<file path="src/rtl/sm83_pkg.sv">
// Shared types and opcode classification for the SM83 fetch front end.
// Provides the fetch FSM states, the decoded queue entry and opcode lookups.
package sm83_pkg;

    // Widest program counter any instance may use; entries carry this
    // width and each instance keeps only its own PC_W low bits.
    localparam int PC_W_MAX = 32;

    typedef enum logic [1:0] {
        S_OP,
        S_CB,
        S_IMM_LO,
        S_IMM_HI
    } fetch_state_t;

    // Number of immediate bytes following an opcode: 0, 1 or 2.
    typedef logic [1:0] imm_len_t;

    typedef struct packed {
        logic [7:0]          opcode;
        logic                is_cb;
        logic [15:0]         imm;
        logic [1:0]          len;
        logic [PC_W_MAX-1:0] pc;
        logic                illegal;
    } dec_entry_t;

    function automatic imm_len_t op_imm_len(input logic [7:0] op);
        imm_len_t n;
        case (op)
            8'h06, 8'h0E, 8'h16, 8'h1E,
            8'h26, 8'h2E, 8'h36, 8'h3E,
            8'h18, 8'h20, 8'h28, 8'h30,
            8'h38,
            8'hC6, 8'hCE, 8'hD6, 8'hDE,
            8'hE6, 8'hEE, 8'hF6, 8'hFE,
            8'hE0, 8'hF0, 8'hE8, 8'hF8,
            8'h10:
                n = 2'd1;
            8'h01, 8'h11, 8'h21, 8'h31,
            8'h08, 8'hC2, 8'hC3, 8'hC4,
            8'hCA, 8'hCC, 8'hCD, 8'hD2,
            8'hD4, 8'hDA, 8'hDC, 8'hEA,
            8'hFA:
                n = 2'd2;
            default:
                n = 2'd0;
        endcase
        return n;
    endfunction

    function automatic logic op_is_illegal(input logic [7:0] op);
        logic ill;
        case (op)
            8'hD3, 8'hDB, 8'hDD, 8'hE3,
            8'hE4, 8'hEB, 8'hEC, 8'hED,
            8'hF4, 8'hFC, 8'hFD:
                ill = 1'b1;
            default:
                ill = 1'b0;
        endcase
        return ill;
    endfunction

endpackage

</file>
<file path="src/rtl/sync_fifo.sv">
// Small synchronous FIFO with a synchronous clear and an occupancy count.
// Ports: clk/rst_n, clr, push/din, pop/dout (head), count.
module sync_fifo #(
    parameter type T     = logic [7:0],
    parameter int  DEPTH = 2,
    localparam int CW    = $clog2(DEPTH + 1)
) (
    input  logic          clk,
    input  logic          rst_n,
    input  logic          clr,
    input  logic          push,
    input  T              din,
    input  logic          pop,
    output T              dout,
    output logic [CW-1:0] count
);

    localparam int PW = (DEPTH > 1) ? $clog2(DEPTH) : 1;

    T              mem_q [DEPTH];
    logic [PW-1:0] rptr_q;
    logic [PW-1:0] wptr_q;
    logic [CW-1:0] count_q;

    function automatic logic [PW-1:0] inc(input logic [PW-1:0] p);
        return (p == PW'(DEPTH - 1)) ? '0 : p + PW'(1);
    endfunction

    always_ff @(posedge clk or negedge rst_n) begin
        if (!rst_n) begin
            for (int i = 0; i < DEPTH; i++) begin
                mem_q[i] <= '0;
            end
            rptr_q  <= '0;
            wptr_q  <= '0;
            count_q <= '0;
        end else if (clr) begin
            rptr_q  <= '0;
            wptr_q  <= '0;
            count_q <= '0;
        end else begin
            if (push) begin
                mem_q[wptr_q] <= din;
                wptr_q        <= inc(wptr_q);
            end
            if (pop) begin
                rptr_q <= inc(rptr_q);
            end
            case ({push, pop})
                2'b10:   count_q <= count_q + CW'(1);
                2'b01:   count_q <= count_q - CW'(1);
                default: count_q <= count_q;
            endcase
        end
    end

    assign dout  = mem_q[rptr_q];
    assign count = count_q;

endmodule

</file>
<file path="src/rtl/decode_stream.sv">
// SM83 byte-stream front end: splits fetched bytes into instructions.
// Ports: flush/flush_pc redirect, in_* byte handshake, out_* queue head.
module decode_stream
    import sm83_pkg::*;
#(
    parameter int OUT_DEPTH = 2,
    parameter int PC_W      = 16,
    parameter bit ENABLE_CB = 1'b1
) (
    input  logic            clk,
    input  logic            rst_n,
    input  logic            flush,
    input  logic [PC_W-1:0] flush_pc,
    input  logic            in_valid,
    output logic            in_ready,
    input  logic [7:0]      in_byte,
    output logic            out_valid,
    input  logic            out_ready,
    output logic [7:0]      out_opcode,
    output logic            out_is_cb,
    output logic [15:0]     out_imm,
    output logic [1:0]      out_len,
    output logic [PC_W-1:0] out_pc,
    output logic            out_illegal
);

    localparam int CW = $clog2(OUT_DEPTH + 1);

    fetch_state_t    state_q, state_d;
    logic [PC_W-1:0] pc_q, pc_d;
    logic [PC_W-1:0] start_q, start_d;
    logic [7:0]      op_q, op_d;
    logic [7:0]      lo_q, lo_d;
    imm_len_t        need_q, need_d;

    logic            accept;
    logic            pop;
    logic            push;
    logic            op_ill;
    dec_entry_t      push_ent;
    dec_entry_t      head;
    logic [CW-1:0]   count;
    logic            head_unused;

    // Readiness comes only from the registered count, never out_ready.
    assign in_ready  = !flush && (count < CW'(OUT_DEPTH));
    assign accept    = in_valid && in_ready;
    assign out_valid = (count != '0);
    assign pop       = out_valid && out_ready && !flush;

    assign op_ill = op_is_illegal(in_byte)
                  || (in_byte == 8'hCB && !ENABLE_CB);

    always_comb begin
        state_d  = state_q;
        pc_d     = pc_q;
        start_d  = start_q;
        op_d     = op_q;
        lo_d     = lo_q;
        need_d   = need_q;
        push     = 1'b0;
        push_ent = '0;
        if (flush) begin
            state_d = S_OP;
            pc_d    = flush_pc;
        end else if (accept) begin
            pc_d         = pc_q + PC_W'(1);
            push_ent.pc  = PC_W_MAX'(start_q);
            push_ent.len = 2'd1;
            case (state_q)
                S_OP: begin
                    start_d         = pc_q;
                    op_d            = in_byte;
                    need_d          = op_imm_len(in_byte);
                    push_ent.opcode = in_byte;
                    push_ent.pc     = PC_W_MAX'(pc_q);
                    if (in_byte == 8'hCB && ENABLE_CB) begin
                        state_d = S_CB;
                    end else if (op_ill) begin
                        push             = 1'b1;
                        push_ent.illegal = 1'b1;
                    end else if (need_d != 2'd0) begin
                        state_d = S_IMM_LO;
                    end else begin
                        push = 1'b1;
                    end
                end
                S_CB: begin
                    push            = 1'b1;
                    push_ent.opcode = in_byte;
                    push_ent.is_cb  = 1'b1;
                    push_ent.len    = 2'd2;
                    state_d         = S_OP;
                end
                S_IMM_LO: begin
                    lo_d = in_byte;
                    if (need_q == 2'd1) begin
                        push            = 1'b1;
                        push_ent.opcode = op_q;
                        push_ent.imm    = {8'h00, in_byte};
                        push_ent.len    = 2'd2;
                        state_d         = S_OP;
                    end else begin
                        state_d = S_IMM_HI;
                    end
                end
                S_IMM_HI: begin
                    push            = 1'b1;
                    push_ent.opcode = op_q;
                    push_ent.imm    = {in_byte, lo_q};
                    push_ent.len    = 2'd3;
                    state_d         = S_OP;
                end
                default: begin
                    state_d = S_OP;
                end
            endcase
        end
    end

    always_ff @(posedge clk or negedge rst_n) begin
        if (!rst_n) begin
            state_q <= S_OP;
            pc_q    <= '0;
            start_q <= '0;
            op_q    <= '0;
            lo_q    <= '0;
            need_q  <= '0;
        end else begin
            state_q <= state_d;
            pc_q    <= pc_d;
            start_q <= start_d;
            op_q    <= op_d;
            lo_q    <= lo_d;
            need_q  <= need_d;
        end
    end

    sync_fifo #(
        .T     (dec_entry_t),
        .DEPTH (OUT_DEPTH)
    ) u_fifo (
        .clk   (clk),
        .rst_n (rst_n),
        .clr   (flush),
        .push  (push),
        .din   (push_ent),
        .pop   (pop),
        .dout  (head),
        .count (count)
    );

    assign out_opcode  = head.opcode;
    assign out_is_cb   = head.is_cb;
    assign out_imm     = head.imm;
    assign out_len     = head.len;
    assign out_pc      = head.pc[PC_W-1:0];
    assign out_illegal = head.illegal;

    // Upper entry PC bits beyond PC_W are always zero.
    assign head_unused = ^head.pc;

endmodule

</file>
<file path="config.mk">
export PLATFORM = asap7
export DESIGN_NAME = decode_stream
export DESIGN_NICKNAME = d
export VERILOG_FILES = /design/src/rtl/sm83_pkg.sv /design/src/rtl/sync_fifo.sv /design/src/rtl/decode_stream.sv
export SDC_FILE = /design/constraint.sdc
export NUM_CORES = 1
export LEC_CHECK = 0
export BUFFER_PORTS_ARGS = -buffer_cell BUFx2_ASAP7_75t_R
export CORE_MARGIN = 1.5
export CORE_UTILIZATION = 55
export CORNER = TC
export CTS_CLUSTER_SIZE = 16
export DETAILED_ROUTE_END_ITERATION = 6
export GPL_TIMING_DRIVEN = 0
export PLACE_DENSITY = 0.79
export SYNTH_ARGS = -nofsm -noshare
export SYNTH_HDL_FRONTEND = slang
export SYNTH_SLANG_ARGS = --single-unit
</file>
<file path="constraint.sdc">
# times in ps, capacitances in fF
create_clock -name clk -period 380 [get_ports clk]
set_clock_uncertainty 15 [all_clocks]
set_input_delay 76 -clock clk [delete_from_list [all_inputs] [get_ports clk]]
set_output_delay 76 -clock clk [all_outputs]
set_load 2 [all_outputs]
</file>
<file path="asap7_excerpts/config.mk">
# Some lines of asap7/config.mk
# A value set with ?= is a default, which the design's own settings replace.
export DONT_USE_CELLS          = *x1p*_ASAP7* *xp*_ASAP7*
export DONT_USE_CELLS          += SDF* ICG*
export PLACE_DENSITY ?= 0.60
export MIN_ROUTING_LAYER       ?= M2
export MIN_CLK_ROUTING_LAYER   ?= M4
export MAX_ROUTING_LAYER       ?= M7
</file>
<file path="asap7_excerpts/tech.lef">
# Some lines of asap7/lef/asap7_tech_1x_201209.lef
LAYER M2
  TYPE ROUTING ;
  DIRECTION HORIZONTAL ;
  WIDTH 0.018 ;
  PITCH 0.045 0.036 ;
END M2
LAYER M3
  TYPE ROUTING ;
  DIRECTION VERTICAL ;
  PITCH 0.036 ;
  WIDTH 0.018 ;
END M3
LAYER M4
  TYPE ROUTING ;
  DIRECTION HORIZONTAL ;
  PITCH 0.048 ;
  WIDTH 0.024 ;
END M4
LAYER M5
  TYPE ROUTING ;
  DIRECTION VERTICAL ;
  PITCH 0.048 ;
  WIDTH 0.024 ;
END M5
LAYER M6
  TYPE ROUTING ;
  DIRECTION HORIZONTAL ;
  PITCH 0.064 ;
  WIDTH 0.032 ;
END M6
LAYER M7
  TYPE ROUTING ;
  DIRECTION VERTICAL ;
  PITCH 0.064 ;
  WIDTH 0.032 ;
  TYPE ROUTING ;
  DIRECTION VERTICAL ;
END M7
# Some lines of asap7/lef/asap7sc7p5t_28_R_1x_220121a.lef
SITE asap7sc7p5t
  CLASS CORE ;
  SIZE 0.054 BY 0.270 ;
END asap7sc7p5t
</file>
<file path="asap7_excerpts/setRC.tcl">
# Some lines of asap7/setRC.tcl
# Resistance in kohm and capacitance in fF, per um of wire. Final timing uses extracted values instead.
set_layer_rc -layer M2 -resistance 4.62311E-02 -capacitance 1.84542E-01
set_layer_rc -layer M3 -resistance 3.63251E-02 -capacitance 1.53955E-01
set_layer_rc -layer M4 -resistance 2.03083E-02 -capacitance 1.89434E-01
set_layer_rc -layer M5 -resistance 1.93005E-02 -capacitance 1.71593E-01
set_layer_rc -layer M6 -resistance 1.18619E-02 -capacitance 1.76146E-01
set_layer_rc -layer M7 -resistance 1.25311E-02 -capacitance 1.47030E-01
set_wire_rc -signal -resistance 3.23151E-02 -capacitance 1.73323E-01
set_wire_rc -clock -resistance 5.13971E-02 -capacitance 1.44549E-01
</file>
<file path="asap7_excerpts/cells.lib">
/* Excerpt of the cell library that the flow read, with its values unchanged. Cells: for some kinds
   of gate, the type with the most instances after synthesis of the first run. It also covers part
   of the worst setup path after synthesis of the first run. Delay tables are given for some arcs of
   that path, cut to the rows and columns near its slews and loads. All files have the units and
   conditions of the first. Other cells, attributes and tables are omitted. */
/* asap7/lib/NLDM/asap7sc7p5t_INVBUF_RVT_TT_nldm_220122.lib.gz */
library (asap7sc7p5t_INVBUF_RVT_TT_nldm_211120) {
  delay_model : table_lookup;
  capacitive_load_unit (1,ff);
  leakage_power_unit : "1pW";
  time_unit : "1ps";
  voltage_unit : "1V";
  nom_temperature : 25;
  nom_voltage : 0.7;
  operating_conditions (PVT_0P7V_25C) {
    process : 1;
    temperature : 25;
    voltage : 0.7;
  }
  cell (INVx1_ASAP7_75t_R) {
    area : 0.04374;
    leakage_power () {
      value : 51.1588;
    }
    pin (Y) {
      direction : output;
      function : "!A";
    }
    pin (A) {
      direction : input;
      capacitance : 0.619928;
    }
  }
}
/* asap7/lib/NLDM/asap7sc7p5t_OA_RVT_TT_nldm_211120.lib.gz */
library (asap7sc7p5t_OA_RVT_TT_nldm_211120) {
  cell (OA21x2_ASAP7_75t_R) {
    area : 0.10206;
    leakage_power () {
      value : 177.822;
    }
    pin (Y) {
      direction : output;
      function : "(A1 * B) + (A2 * B)";
    }
    pin (A1) {
      direction : input;
      capacitance : 0.554684;
    }
    pin (A2) {
      direction : input;
      capacitance : 0.584891;
    }
    pin (B) {
      direction : input;
      capacitance : 0.572654;
    }
  }
}
/* asap7/lib/NLDM/asap7sc7p5t_SEQ_RVT_TT_nldm_220123.lib */
library (asap7sc7p5t_SEQ_RVT_TT_nldm_220123) {
  lu_table_template (delay_template_7x7) {
    variable_1 : input_net_transition;
    variable_2 : total_output_net_capacitance;
  }
  cell (DFFASRHQNx1_ASAP7_75t_R) {
    area : 0.37908;
    leakage_power () {
      value : 288.555;
    }
    pin (QN) {
      direction : output;
      function : "IQN";
      timing () {
        related_pin : "CLK";
        timing_sense : non_unate;
        timing_type : rising_edge;
        cell_fall (delay_template_7x7) {
          index_1 ("5, 10");
          index_2 ("2.88, 5.76");
          values ( \
            "67.2161, 80.6453", \
            "68.9454, 82.3745" \
          );
        }
      }
    }
    pin (CLK) {
      direction : input;
      capacitance : 0.462899;
    }
    pin (D) {
      direction : input;
      capacitance : 0.561679;
    }
    pin (RESETN) {
      direction : input;
      capacitance : 0.73979;
    }
    pin (SETN) {
      direction : input;
      capacitance : 1.07945;
    }
    ff (IQN,IQNN) {
      clear : "!SETN";
      clocked_on : "CLK";
      next_state : "!D";
      preset : "!RESETN";
    }
  }
}
/* asap7/lib/NLDM/asap7sc7p5t_SIMPLE_RVT_TT_nldm_211120.lib.gz */
library (asap7sc7p5t_SIMPLE_RVT_TT_nldm_211120) {
  lu_table_template (delay_template_7x7_x1) {
    variable_1 : input_net_transition;
    variable_2 : total_output_net_capacitance;
  }
  cell (AND3x1_ASAP7_75t_R) {
    area : 0.08748;
    pin (Y) {
      direction : output;
      function : "(A * B * C)";
      timing () {
        related_pin : "C";
        timing_sense : positive_unate;
        timing_type : combinational;
        cell_fall (delay_template_7x7_x1) {
          index_1 ("10, 20, 40, 80");
          index_2 ("0.72, 1.44");
          values ( \
            "17.0598, 19.7513", \
            "20.4921, 23.1757", \
            "25.9776, 28.7748", \
            "33.5416, 36.483" \
          );
        }
      }
    }
    pin (A) {
      direction : input;
      capacitance : 0.589755;
    }
    pin (B) {
      direction : input;
      capacitance : 0.553015;
    }
    pin (C) {
      direction : input;
      capacitance : 0.55229;
    }
  }
  cell (OR3x1_ASAP7_75t_R) {
    area : 0.08748;
    pin (Y) {
      direction : output;
      function : "(A) + (B) + (C)";
      timing () {
        related_pin : "B";
        timing_sense : positive_unate;
        timing_type : combinational;
        cell_fall (delay_template_7x7_x1) {
          index_1 ("5, 10");
          index_2 ("0.72, 1.44");
          values ( \
            "27.4302, 31.0292", \
            "28.5706, 32.1562" \
          );
        }
      }
      timing () {
        related_pin : "C";
        timing_sense : positive_unate;
        timing_type : combinational;
        cell_fall (delay_template_7x7_x1) {
          index_1 ("10, 20, 40, 80");
          index_2 ("1.44, 2.88");
          values ( \
            "32.6708, 38.621", \
            "34.7543, 40.6799", \
            "38.4776, 44.4442", \
            "43.9123, 50.0861" \
          );
        }
      }
    }
    pin (A) {
      direction : input;
      capacitance : 0.591509;
    }
    pin (B) {
      direction : input;
      capacitance : 0.553062;
    }
    pin (C) {
      direction : input;
      capacitance : 0.553348;
    }
  }
  cell (OR4x1_ASAP7_75t_R) {
    area : 0.10206;
    pin (Y) {
      direction : output;
      function : "(A) + (B) + (C) + (D)";
      timing () {
        related_pin : "C";
        timing_sense : positive_unate;
        timing_type : combinational;
        cell_fall (delay_template_7x7_x1) {
          index_1 ("40, 80");
          index_2 ("2.88, 5.76, 11.52");
          values ( \
            "53.553, 64.5761, 84.3151", \
            "59.9944, 71.2785, 91.1183" \
          );
        }
      }
      timing () {
        related_pin : "D";
        timing_sense : positive_unate;
        timing_type : combinational;
        cell_fall (delay_template_7x7_x1) {
          index_1 ("20, 40");
          index_2 ("1.44, 2.88, 5.76");
          values ( \
            "43.6281, 50.2253, 61.2706", \
            "47.0284, 53.5922, 64.6341" \
          );
        }
      }
    }
    pin (A) {
      direction : input;
      capacitance : 0.596175;
    }
    pin (B) {
      direction : input;
      capacitance : 0.551855;
    }
    pin (C) {
      direction : input;
      capacitance : 0.547777;
    }
    pin (D) {
      direction : input;
      capacitance : 0.567232;
    }
  }
  cell (OR5x1_ASAP7_75t_R) {
    area : 0.11664;
    pin (Y) {
      direction : output;
      function : "(A) + (B) + (C) + (D) + (E)";
      timing () {
        related_pin : "E";
        timing_sense : positive_unate;
        timing_type : combinational;
        cell_fall (delay_template_7x7_x1) {
          index_1 ("20, 40");
          index_2 ("2.88, 5.76");
          values ( \
            "60.2208, 72.0801", \
            "63.4548, 75.3126" \
          );
        }
      }
    }
    pin (A) {
      direction : input;
      capacitance : 0.516661;
    }
    pin (B) {
      direction : input;
      capacitance : 0.469667;
    }
    pin (C) {
      direction : input;
      capacitance : 0.468006;
    }
    pin (D) {
      direction : input;
      capacitance : 0.468636;
    }
    pin (E) {
      direction : input;
      capacitance : 0.505944;
    }
  }
}
</file>
Cells and area after synthesis of the first run, for the excerpt's cell types:

Instances and area
* DFFASRHQNx1: number 144, area 54.588 um^2
* INVx1: number 107, area 4.680 um^2
* OA21x2: number 106, area 10.818 um^2
* OR3x1: number 53, area 4.636 um^2
* AND3x1: number 52, area 4.549 um^2
* OR4x1: number 5, area 0.510 um^2
* OR5x1: number 1, area 0.117 um^2
* types not in the excerpt (19): number 396, area 37.325 um^2
* total: number 864, area 117.223 um^2

Slew, load and delay along the worst setup path after synthesis of the first run:

Ideal clock, no wire load.

* path kind: register to register
* clock arrival at the launching flip-flop: 0.0 ps

Arc by arc
* DFFASRHQNx1: pins CLK -> QN, edges rise -> fall, input slew 0.0 ps, load capacitance 4.76 fF, arc delay 74.2 ps
* OR4x1: pins C -> Y, edges fall -> fall, input slew 50.1 ps, load capacitance 3.16 fF, arc delay 56.3 ps
* OR5x1: pins E -> Y, edges fall -> fall, input slew 30.9 ps, load capacitance 2.89 fF, arc delay 62.0 ps
* OR4x1: pins D -> Y, edges fall -> fall, input slew 31.7 ps, load capacitance 3.79 fF, arc delay 55.7 ps
* OR3x1: pins C -> Y, edges fall -> fall, input slew 34.9 ps, load capacitance 2.34 fF, arc delay 41.3 ps
* OR4x1: pins D -> Y, edges fall -> fall, input slew 23.3 ps, load capacitance 1.55 fF, arc delay 44.7 ps
* AND3x1: pins C -> Y, edges fall -> fall, input slew 20.2 ps, load capacitance 0.55 fF, arc delay 19.9 ps
* OR3x1: pins B -> Y, edges fall -> fall, input slew 7.9 ps, load capacitance 0.56 fF, arc delay 27.3 ps

* arrival: 381.4 ps
* required time: 356.3 ps
* setup slack: -25.1 ps

==> results.env, run 1 <==
DETAIL_ROUTE.WIRELENGTH_MICRONS=2609
PORT_BUFFERS=70
GRT_SETUP_UNREPAIRED='false'
WORST_SLEW_PIN_SLEW_PS=101.5
MIN-DELAY-PATH-CLASS='in2reg'
NUM-FILL-CELLS=1154
SYNTHDOMINANTAREACELLTYPE='DFFASRHQNx1'
FINALHOLDVIOLCOUNT=0
WORST_SETUP_PATH_END_KIND='output port'
SYNTH_CELLS=864
MAXCAPVIOLATIONS=0
CRITICAL_PATH_ARRIVAL_PS=281
TIMING.CRITICAL_PATH.FROM_TYPE='flip-flop'
WORST_HOLD_STARTPOINT='out_ready'
ROW_COUNT=53
WORST_EP_REQUIRED_TIME_PS=289
NUMBER_OF_ITERATIONS_IN_THE_FIRST_DETAILED_ROUTING_PASS=4
HOLD_WS_PS=2.829
CTS_MADE_BUFFERS=17
FIN_CRIT_SH=0.9781
GLOBALROUTE.TOTALOVERFLOW=0
POWER.DENSITY_nW_PER_UM2=13240
FINALWEIGHTEDCONGESTION=0.5617
CELLLEAKAGEPOWER_nW=97.95
CRITICAL_PATH.MAX_FANOUT=10
FINAL_ANTENNA_NET_COUNT=0
SYN-CELL-AREA_SQ_UM=117.2
ROUTEDWLPERCELL_MICRONS=2.128
TIMING.RR.START='state_q[1]'
FINAL_AREA_SQ_UM=139.5
CTS_SINKS=144
DIE_X_MICRONS=17.60
REPORT.FINAL.SETUP_VIOL=0
WORST_IR_DROP_VDD_mV=4.514
TOTAL_POWER_mW=1.848
DP_CELLS=1186
SLEW_HEADROOM=0.6829
DIE_Y_MICRONS=17.60
CLK_LATENCY_PS=86
CORE_AREA_SQ_UM=208.6
MAX_CLOCK_FREQ_MHz=2690
REMAINING_DRC_ERRORS=0
SYNTH_TOP_CELLS_BY_AREA='DFFASRHQNx1, OA21x2, NAND2x1'
GLOBAL_ROUTE.USAGE.TOTAL=0.1046
CLOCK-ROOT-BUFFER='BUFx4'
WORSTSETUPPATHTYPE='reg2out'
MAX-CLOCK-PATH-BUFFERS=2
POST_LAYOUT_NONFILLER_INSTANCES=1226
CTS_HTREE_LEVELS=4
GRT_FIRST_PASS_WIRELENGTH_MICRONS=4114
TOTAL_VIA_COUNT_AFTER_DETAILED_ROUTING=8907
TOTAL_NEG_SETUP_SLACK_PS=0
CLKTRANSATPATHREGS_PS=16
FINAL_MAX_SLEW_VIOL_COUNT=0
SYNTHDISTINCTLIBCELLS=26
INITIAL_UTILIZATION=0.5618
TIMING.CRITICAL_PATH.FROM='u_fifo.rptr_q'
FLOORPLAN.DIE_AREA_SQ_UM=309.7
DRT-INITIAL-DRC-COUNT=246
YOSYSWARNINGCOUNT=1
ANTENNA_CELLS_INSERTED=0
TRITONCTS='built'
AREA_GROWTH_FROM_SYNTHESIS_TO_LAYOUT_PCT=19.03
SEQ_AREA_FRAC_SYNTH=0.4657
SYNTH_SEQ_CELLS=144
PIN_COUNT=75
LAYOUT-DRIVE-GT1-SHARE=0.3063
AVGVIACOUNTPERCELL=7.265
LARGEST_NET_DEGREE_AT_THE_START_OF_GLOBAL_ROUTING=57
FOOTPRINT_OF_THE_MULTI_INPUT_GATES_SQ_UM=53.14
DESIGN.FINAL.NETS=1139
SYN_AREA_PER_CELL_SQ_UM=0.1357
POST-DP-HPWL_MICRONS=1919
SEQCELLAREA_SQ_UM=54.59
SYNTH_TOP_AREA_FRAC=0.4657
MIN_PERIOD_PS=371.7
OUTCOME='finished clean'
FIRST_GLOBAL_VIAS=7895
PLACED_CELL_AREA_SQ_UM=133.3
-- where the power goes --
group / leakage, nW / switching [mW] / internal [mW]
logic: 65.7 / 0.320 / 0.362
clock network: 6.89 / 0.177 / 0.233
registers: 25.3 / 0.114 / 0.642
-- critical path, stage by stage (launching register included) --
cell and delay, ps:
DFFASRHQNx1 60, BUFx6f 27, BUFx12f 23, BUFx6f 24, OA21x2 29, BUFx2 22
-- cell type report --
| class | instances | share of cell area |
|---|---|---|
| Sequential cell | 144 | 0.3912 |
| Multi-Input combinational cell | 545 | 0.3809 |
| Timing Repair Buffer | 84 | 0.05193 |
| Clock inverter | 8 | 0.004807 |
| Tie cell | 144 | 0.04514 |
| Clock buffer | 21 | 0.02957 |
| Tap cell | 106 | 0.02215 |
| Buffer | 67 | 0.04065 |
| Inverter | 107 | 0.03365 |
-- cell usage in the layout, fill, tap and decap left out, types with 2 or more instances in the layout --
cell type    Yosys  final
AND2x2          22     22
AND3x1          52     52
AND4x1           5      5
AO21x1          73     73
AO221x1          3      3
AO22x1          10     10
AO32x1          18     18
AOI21x1         37     37
BUFx10           0     18
BUFx2           67    121
BUFx24           0      2
BUFx3            0     16
BUFx4            0      2
BUFx4f           0      6
BUFx6f           0      3
BUFx8            0      2
DFFASRHQNx1    144    144
INVx1          107    106
INVx3            0      5
NAND2x1         82     81
NOR2x1          14     13
OA211x2          2      2
OA21x2         106    106
OAI21x1         29     29
OR2x2           26     26
OR3x1           53     53
OR4x1            5      5
TIEHIx1          1    144
XNOR2x2          3      3
-- stage by stage --
stage                       util  setup WS [ps]
after floorplan                -         -12.29
after global routing      0.6688          1.239
after CTS                 0.6664          1.671
final                     0.6688          8.315
after detailed placement  0.6391         -55.80
after global placement    0.6333         -53.70
-- final timing paths --
path,end,depth (start not counted),slack [ps]
min in group asynchronous,lo_q[2],3,10
worst min-delay path,u_fifo.count[1],3,3
max in group asynchronous,u_fifo.mem_q[62],4,249
worst max register to register,u_fifo.mem_q[58],9,16
worst max-delay path,out_pc[13],5,8
worst min register to register,u_fifo.mem_q[1],1,41
-- timing repair --
| item | 4_1_cts | 5_1_grt |
|---|---|---|
| pin swaps | 3 | 2 |
| hold endpoints to repair | 12 | 0 |
| endpoints found under the setup margin | 23 | 79 |
| hold buffers | 3 | 0 |
| setup buffers | 6 | 2 |
| gates resized for setup | 7 | 10 |
-- flip-flops by register name, indices dropped and copies added, names as in the netlist --
| register | cells |
|---|---|
| u_fifo.mem_q | 88 |
| u_fifo.count | 2 |
| u_fifo.wptr_q | 1 |
| need_q | 2 |
| start_q | 16 |
| state_q | 2 |
| u_fifo.rptr_q | 1 |
| lo_q | 8 |
| op_q | 8 |
| pc_q | 16 |
-- kinds of logic (layout without fill, tap and decap cells) --
family	after synthesis	count (layout)	synth area share
AO/OA/AOI/OAI	279	279	0.2490
AND/OR/NAND/NOR	262	262	0.1979
buffers and inverters	174	287	0.08159
flip-flops	144	144	0.4657
XOR/XNOR	4	4	0.005473
other	1	144	0.0003731
-- Yosys cell counts, drive strengths merged --
master	instances
OAI21	29
AND4	5
XNOR2	3
OR5	1
BUF	67
OR2	26
AND2	22
AND5	1
AO22	10
NAND2	82
DFFASRHQN	144
NOR2	14
AOI21	37
AO32	18
OR4	5
NAND3	1
XOR2	1
AO221	3
AOI221	1
OR3	53
AO21	73
TIEHI	1
OA21	106
INV	107
OA211	2
AND3	52
-- routing by layer --
metal	track usage	routed length [microns]	vias to the layer above
M1	-	-	3240
M2	0.2556	916	4869
M3	0.2054	1262	722
M4	0.02955	377	74
M5	0.02246	53	2
M6	0	0	0
M7	0	0	-
(Power assumes the default switching activity.)
==> inputs of run 2 (changes only) <==
REMOVE_ABC_BUFFERS = 1   (was not set)
==> results.env, run 2 (same netlist as run 1, synthesis figures left out) <==
WORST_IR_DROP_VDD_mV=4.280  # -5.2%
WORSTSETUPPATHTYPE='reg2out'
CTS_MADE_BUFFERS=17  # unchanged
CRITICAL_PATH.MAX_FANOUT=19  # +9
ROUTEDWLPERCELL_MICRONS=2.043  # -4.0%
WORSTHOLDENDPOINT='u_fifo.count[1]'
NUMBER_OF_ITERATIONS_IN_THE_FIRST_DETAILED_ROUTING_PASS=4  # unchanged
GRT_FIRST_PASS_WIRELENGTH_MICRONS=3971  # -3.5%
CTS_SINKS=144  # unchanged
POST-DP-HPWL_MICRONS=1604  # -16%
ROW_COUNT=53  # unchanged
REMAINING_DRC_ERRORS=0  # unchanged
FINALHOLDVIOLCOUNT=0  # unchanged
LARGEST_NET_DEGREE_AT_THE_START_OF_GLOBAL_ROUTING=53  # -7.0%
FINALCOREUTILIZATION=0.6857  # +0.01698
CLK_LATENCY_PS=85  # about the same
M3_WIRELENGTH_MICRONS=1216  # -3.6%
CLKTRANSATPATHREGS_PS=16  # about the same
DRT-INITIAL-DRC-COUNT=198  # -20%
WORST-R2R-CELL-COUNT=7  # -2
ANTENNA_CELLS_INSERTED=0  # unchanged
FF2FF_SETUP_SLACK_PS=6  # -9 ps
TRITONCTS='built'
WORST_SETUP_PATH_END_KIND='output port'
TOTAL_NEG_SETUP_SLACK_PS=0  # unchanged
PORT_BUFFERS=74  # +5.7%
TIMING.CRITICAL_PATH.FROM_TYPE='flip-flop'
POWER.CLOCK.FRACTION=0.221  # about the same
WORST_SLEW_PIN_SLEW_PS=186.9  # +85.44 ps
OUTCOME='finished clean'
INTERNAL-POWER_mW=1.262  # +2.1%
TIMING.RR.END='pc_q[15]'
LARGEST_REGISTER_FFS=88  # unchanged
POST_LAYOUT_NONFILLER_INSTANCES=1232  # +0.49%
TOTAL_VIA_COUNT_AFTER_DETAILED_ROUTING=8860  # -0.53%
POWER.SWITCHING_FRACTION=0.3258  # -0.004922
CPMAXSTAGEDELAYCELL='DFFASRHQNx1'
M4_LENGTH_MICRONS=348  # -7.7%
GLOBALROUTE.TOTALOVERFLOW=0  # unchanged
TIMING.CRITICAL_PATH.BUF_INV=3  # -1
POWER.DENSITY_nW_PER_UM2=13090  # -1.2%
DP_CELLS=1142  # -3.7%
MAX-CLOCK-PATH-BUFFERS=2  # unchanged
FLOORPLAN.DIE_AREA_SQ_UM=309.7  # unchanged
MIN-DELAY-PATH-CLASS='in2reg'
FINAL_ANTENNA_NET_COUNT=0  # unchanged
INITIAL_UTILIZATION=0.5618  # unchanged
SWITCHING_POWER_mW=0.6100  # -0.17%
CRITICAL_PATH_ARRIVAL_PS=285  # +4 ps
LAYOUT.CELLS.MOST_COMMON_LIST='DFFASRHQNx1, TIEHIx1, OA21x2'
DIE_X_MICRONS=17.60  # unchanged
FINAL_MAX_SLEW_VIOL_COUNT=0  # unchanged
CLOCK-ROOT-BUFFER='BUFx4'
FINALWEIGHTEDCONGESTION=0.5524  # -1.7%
GRT_SETUP_UNREPAIRED='true'
CRIT_CHAIN='BUFx5, BUFx6f, NAND2x1, OA21x2, BUFx2'
GLOBAL_ROUTE.USAGE.TOTAL=0.09943  # -0.005187
AVGVIACOUNTPERCELL=7.192  # -1.0%
CTS_HTREE_LEVELS=4  # unchanged
TIMING.RR.START='pc_q[1]'
LAYOUT-DRIVE-GT1-SHARE=0.3179  # +0.01169
CORE_AREA_SQ_UM=208.6  # unchanged
MAX_FLOP_REGISTER='u_fifo.mem_q'
REPORT.FINAL.SETUP_VIOL=0  # unchanged
CP_TOP_FAMILY='buffers and inverters'
HOLDPATHSTAGES=3  # unchanged
DESIGN.FINAL.NETS=1143  # +0.35%
PWR-SHARE-SEQ=0.405  # -0.004
REG.LARGEST.LIST='u_fifo.mem_q: 88 flops, pc_q: 16 flops, start_q: 16 flops'
AREA_GROWTH_FROM_SYNTHESIS_TO_LAYOUT_PCT=22.05
MIN_PERIOD_PS=376.1  # +4.393 ps
MAX_CLOCK_FREQ_MHz=2659  # -1.2%
DETAIL_ROUTE.WIRELENGTH.M2_MICRONS=858  # -6.3%
DETAIL_ROUTE.WIRELENGTH_MICRONS=2517  # -3.5%
DIE_Y_MICRONS=17.60  # unchanged
PIN_COUNT=75  # unchanged
PWR-SHARE-COMB=0.374  # +0.005
FIN_CRIT_SH=0.9897  # +0.01156
FIRST_GLOBAL_VIAS=7821  # -0.94%
SLOWEST_DELAY_PS=62  # +2 ps
MAXCAPVIOLATIONS=0  # unchanged
CELLLEAKAGEPOWER_nW=108.2  # +10%
WORST_EP_REQUIRED_TIME_PS=289  # about the same
SLEW_HEADROOM=0.4159  # -0.2670
WORST_HOLD_STARTPOINT='out_ready'
-- run 2: cell count changes in the layout (fill, tap and decap cells not counted), sizes merged --
cell,delta
NAND3,+1
NAND2,+1
OA21,+2
BUF,+2
-- run 2: stage by stage --
stage	area [sq um]	hold slack (ps)	total power, mW	setup slack (ps)
3_5_place_dp	131.5	41.40	1.431	-358.2
2_1_floorplan	118.6	39.76	1.268	-293.6
4_1_cts	140.4	3.174	1.859	1.722
5_1_grt	143.1	0.7740	1.934	-4.522
3_3_place_gp	127.1	40.91	1.411	-506.3
6_report	143.1	4.134	1.872	3.921
-- run 2: worst max-delay path by stage --
| stage | cells past startpoint | end | slack, ps | start |
|---|---|---|---|---|
| final | 5 | out_pc[14] | 4 | u_fifo.rptr_q |
| after global routing | 5 | out_pc[14] | -5 | u_fifo.rptr_q |
| after detailed placement | 10 | u_fifo.mem_q[45] | -358 | flush |
| after floorplan | 6 | u_fifo.mem_q[100] | -294 | state_q[1] |
| after CTS | 5 | out_pc[14] | 2 | u_fifo.rptr_q |
| after global placement | 7 | u_fifo.mem_q[114] | -506 | flush |
-- run 2: power groups by stage --
stage / Clock [mW] / Combinational, mW / Sequential (mW)
6_report: 0.413 / 0.701 / 0.758
5_1_grt: 0.428 / 0.739 / 0.768
4_1_cts: 0.415 / 0.688 / 0.757
3_5_place_dp: 0 / 0.656 / 0.774
3_3_place_gp: 0 / 0.616 / 0.795
2_1_floorplan: 0 / 0.490 / 0.778
-- run 2: timing repair --
action | 4_1_cts | 5_1_grt
gates cloned | 4 | 1
endpoints found under the hold margin | 14 | 0
setup buffers | 32 | 22
resized for setup | 13 | 13
hold buffers | 3 | 0
pin swaps | 10 | 9
setup endpoints to repair | 170 | 62
-- run 2: layout make-up --
type | instances | area [sq um]
clock inverter | 8 | 0.6415
inverter | 107 | 4.709
multi-input combinational | 549 | 54.22
sequential | 144 | 54.59
fill | 1085 | 65.57
timing repair buffer | 151 | 15.25
tap | 106 | 3.091
clock buffer | 23 | 4.272
tie | 144 | 6.299
-- run 2: tightest hold or removal path, cell delays in order --
cell and delay, ps:
BUFx2 15, OR3x1 17, AOI21x1 9
-- run 2: layer usage --
metal / GRT usage / part of all wire / vias up
M5: 0.02995 / 0.037 / 2
M1: - / - / 3256
M2: 0.2355 / 0.34 / 4773
M7: 0 / 0 / -
M3: 0.1939 / 0.48 / 741
M4: 0.02955 / 0.14 / 88
M6: 0 / 0.00040 / 0
==> inputs of run 3 (changes only) <==
CORE_MARGIN = 0.75   (was 1.5)
PLACE_DENSITY = 0.76   (was 0.79)
clock period = 350 ps   (was 380 ps; I/O delays follow)
==> results.env, run 3 (same netlist as run 1, synthesis figures left out) <==
OUTCOME='finished with violations'
FAILING_CHECKS='setup timing'
CRITICAL_PATH_ARRIVAL_PS=291  # +6 ps
LARGEST_REGISTER_FFS=88  # unchanged
WORSTSETUPPATHTYPE='reg2out'
CTS_HTREE_LEVELS=4  # unchanged
WORST_EP_REQUIRED_TIME_PS=265  # -24 ps
MIN-DELAY-PATH-CLASS='in2reg'
GLOBALROUTE.TOTALOVERFLOW=0  # unchanged
LAYOUT.CELLS.MOST_COMMON_LIST='DFFASRHQNx1, TIEHIx1, OA21x2'
POSTLAYOUTSETUPSLACKWORST_PS=-26.01  # -29.93 ps
REPORT.FINAL.SETUP_VIOL=48  # +48
DP_CELLS=1142  # unchanged
GRT_FIRST_PASS_WIRELENGTH_MICRONS=4047  # +1.9%
AREA_GROWTH_FROM_SYNTHESIS_TO_LAYOUT_PCT=24.69
INITIAL_UTILIZATION=0.5618  # unchanged
FINAL_ANTENNA_NET_COUNT=0  # unchanged
CLOCK-ROOT-BUFFER='BUFx4'
CLKTRANSATPATHREGS_PS=16  # about the same
MAX_FLOP_REGISTER='u_fifo.mem_q'
SLEW_HEADROOM=0.5660  # +0.1500
DIE_Y_MICRONS=16.10  # -8.5%
MAX-CLOCK-PATH-BUFFERS=2  # unchanged
POWER.DENSITY_nW_PER_UM2=14400  # +10%
TRITONCTS='built'
LAYOUT-DRIVE-GT1-SHARE=0.3351  # +0.01716
CELLLEAKAGEPOWER_nW=113.2  # +4.7%
DIE_X_MICRONS=16.10  # -8.5%
M4_LENGTH_MICRONS=358  # +2.9%
TIMING.CRITICAL_PATH.FROM_TYPE='flip-flop'
FINALCOREUTILIZATION=0.7006  # +0.01482
CTS_SINKS=144  # unchanged
PORT_BUFFERS=74  # unchanged
FLOORPLAN.DIE_AREA_SQ_UM=259.2  # -16%
SLOWEST_DELAY_PS=76  # +14 ps
MAX_CLOCK_FREQ_MHz=2660
FIRST_GLOBAL_VIAS=8013  # +2.5%
CPMAXSTAGEDELAYCELL='DFFASRHQNx1'
WORST_SLEW_PIN_SLEW_PS=138.9  # -48.02 ps
REMAINING_DRC_ERRORS=0  # unchanged
MIN_PERIOD_PS=376.0
CRITICAL_PATH.MAX_FANOUT=7  # -12
AVGVIACOUNTPERCELL=7.257  # +0.91%
FINALWEIGHTEDCONGESTION=0.5657  # +2.4%
CLK_LATENCY_PS=84  # about the same
WORST_IR_DROP_VDD_mV=4.554  # +6.4%
POST_LAYOUT_NONFILLER_INSTANCES=1240  # +0.65%
REG.LARGEST.LIST='u_fifo.mem_q: 88 flops, pc_q: 16 flops, start_q: 16 flops'
ANTENNA_CELLS_INSERTED=0  # unchanged
WORST_SETUP_PATH_END_KIND='output port'
DETAIL_ROUTE.WIRELENGTH_MICRONS=2593  # +3.0%
M3_WIRELENGTH_MICRONS=1294  # +6.4%
TOTAL_VIA_COUNT_AFTER_DETAILED_ROUTING=8999  # +1.6%
CRITICAL_PATH.MOST_COMMON_CELL='BUFx12f'
GRT_SETUP_UNREPAIRED='true'
MAXCAPVIOLATIONS=0  # unchanged
CORE_AREA_SQ_UM=208.6  # unchanged
CRIT_CHAIN='BUFx6f, BUFx12f, BUFx12f, NAND2x2, OA21x2, BUFx3'
LARGEST_NET_DEGREE_AT_THE_START_OF_GLOBAL_ROUTING=54  # +1.9%
ROUTEDWLPERCELL_MICRONS=2.091  # +2.4%
CTS_MADE_BUFFERS=17  # unchanged
DRT-INITIAL-DRC-COUNT=232  # +17%
ROW_COUNT=53  # unchanged
FINAL_MAX_SLEW_VIOL_COUNT=0  # unchanged
NUMBER_OF_ITERATIONS_IN_THE_FIRST_DETAILED_ROUTING_PASS=4  # unchanged
DESIGN.FINAL.NETS=1151  # +0.70%
DETAIL_ROUTE.WIRELENGTH.M2_MICRONS=855  # -0.35%
FINALHOLDVIOLCOUNT=0  # unchanged
PIN_COUNT=75  # unchanged
TOTAL_POWER_mW=2.105  # +12%
GLOBAL_ROUTE.USAGE.TOTAL=0.1212  # +0.02177
POST-DP-HPWL_MICRONS=1555  # -3.1%
FIN_CRIT_SH=1.074
run 3: worst paths after layout:
path                       slack [ps]          endpoint              from  cells past startpoint
setup / recovery                  -26        out_imm[5]     u_fifo.rptr_q                      6
hold reg to reg                    41  u_fifo.mem_q[45]  u_fifo.mem_q[45]                      1
min in group asynchronous          15  u_fifo.mem_q[56]             rst_n                      3
hold / removal                      7           pc_q[6]       flush_pc[6]                      3
max in group asynchronous         198  u_fifo.mem_q[63]             rst_n                      4
setup reg to reg                  -17          pc_q[15]           pc_q[3]                      7
run 3: metal layers:
layer | vias up | share of wire | global-route usage
M7 | - | 0 | 0
M6 | 0 | 0 | 0
M5 | 0 | 0.033 | 0.03475
M4 | 90 | 0.14 | 0.03280
M3 | 711 | 0.50 | 0.2381
M2 | 4918 | 0.33 | 0.2918
M1 | 3280 | - | -
run 3: final cells by class:
class,instances,area (sq um)
fillers,1122,62.48
multi-input cells,553,55.43
flip-flops and latches,144,54.59
repair buffers,155,17.00
tie cells,144,6.299
inverters,107,4.724
clock buffers,24,4.418
well taps,106,3.091
clock inverters,7,0.6124
run 3: what timing repair did:
action,4_1_cts,5_1_grt
gates cloned,10,2
hold endpoints to repair,46,1
setup buffers,41,14
pin swaps,14,20
endpoints found under the setup margin,183,116
hold buffers,5,1
resized for setup,65,31
run 3: power by group:
group	internal (mW)	switching [mW]	total, mW	leakage [nW]
clock	0.264	0.194	0.458	7.15
sequential	0.697	0.133	0.831	25.3
combinational	0.460	0.356	0.816	80.7
total	1.42	0.683	2.10	113
run 3: critical path: cells and delay by family, from the launching register on:
family | cells | cell delay [ps]
buffers and inverters | 4 | 90
AND/OR/NAND/NOR | 1 | 11
AO/OA/AOI/OAI | 1 | 23
flip-flops | 1 | 76
run 3: metrics by stage:
stage	setup TNS, ps	cell area [sq um]	setup WS (ps)	hold slack (ps)
floorplan	-34979	118.6	-323.6	33.84
global route	-1244	146.2	-35.41	3.499
CTS	-654.8	143.9	-22.38	4.225
finish	-732.3	146.2	-26.01	7.446
detailed placement	-35413	131.5	-371.1	41.48
global placement	-62319	127.1	-543.8	40.97
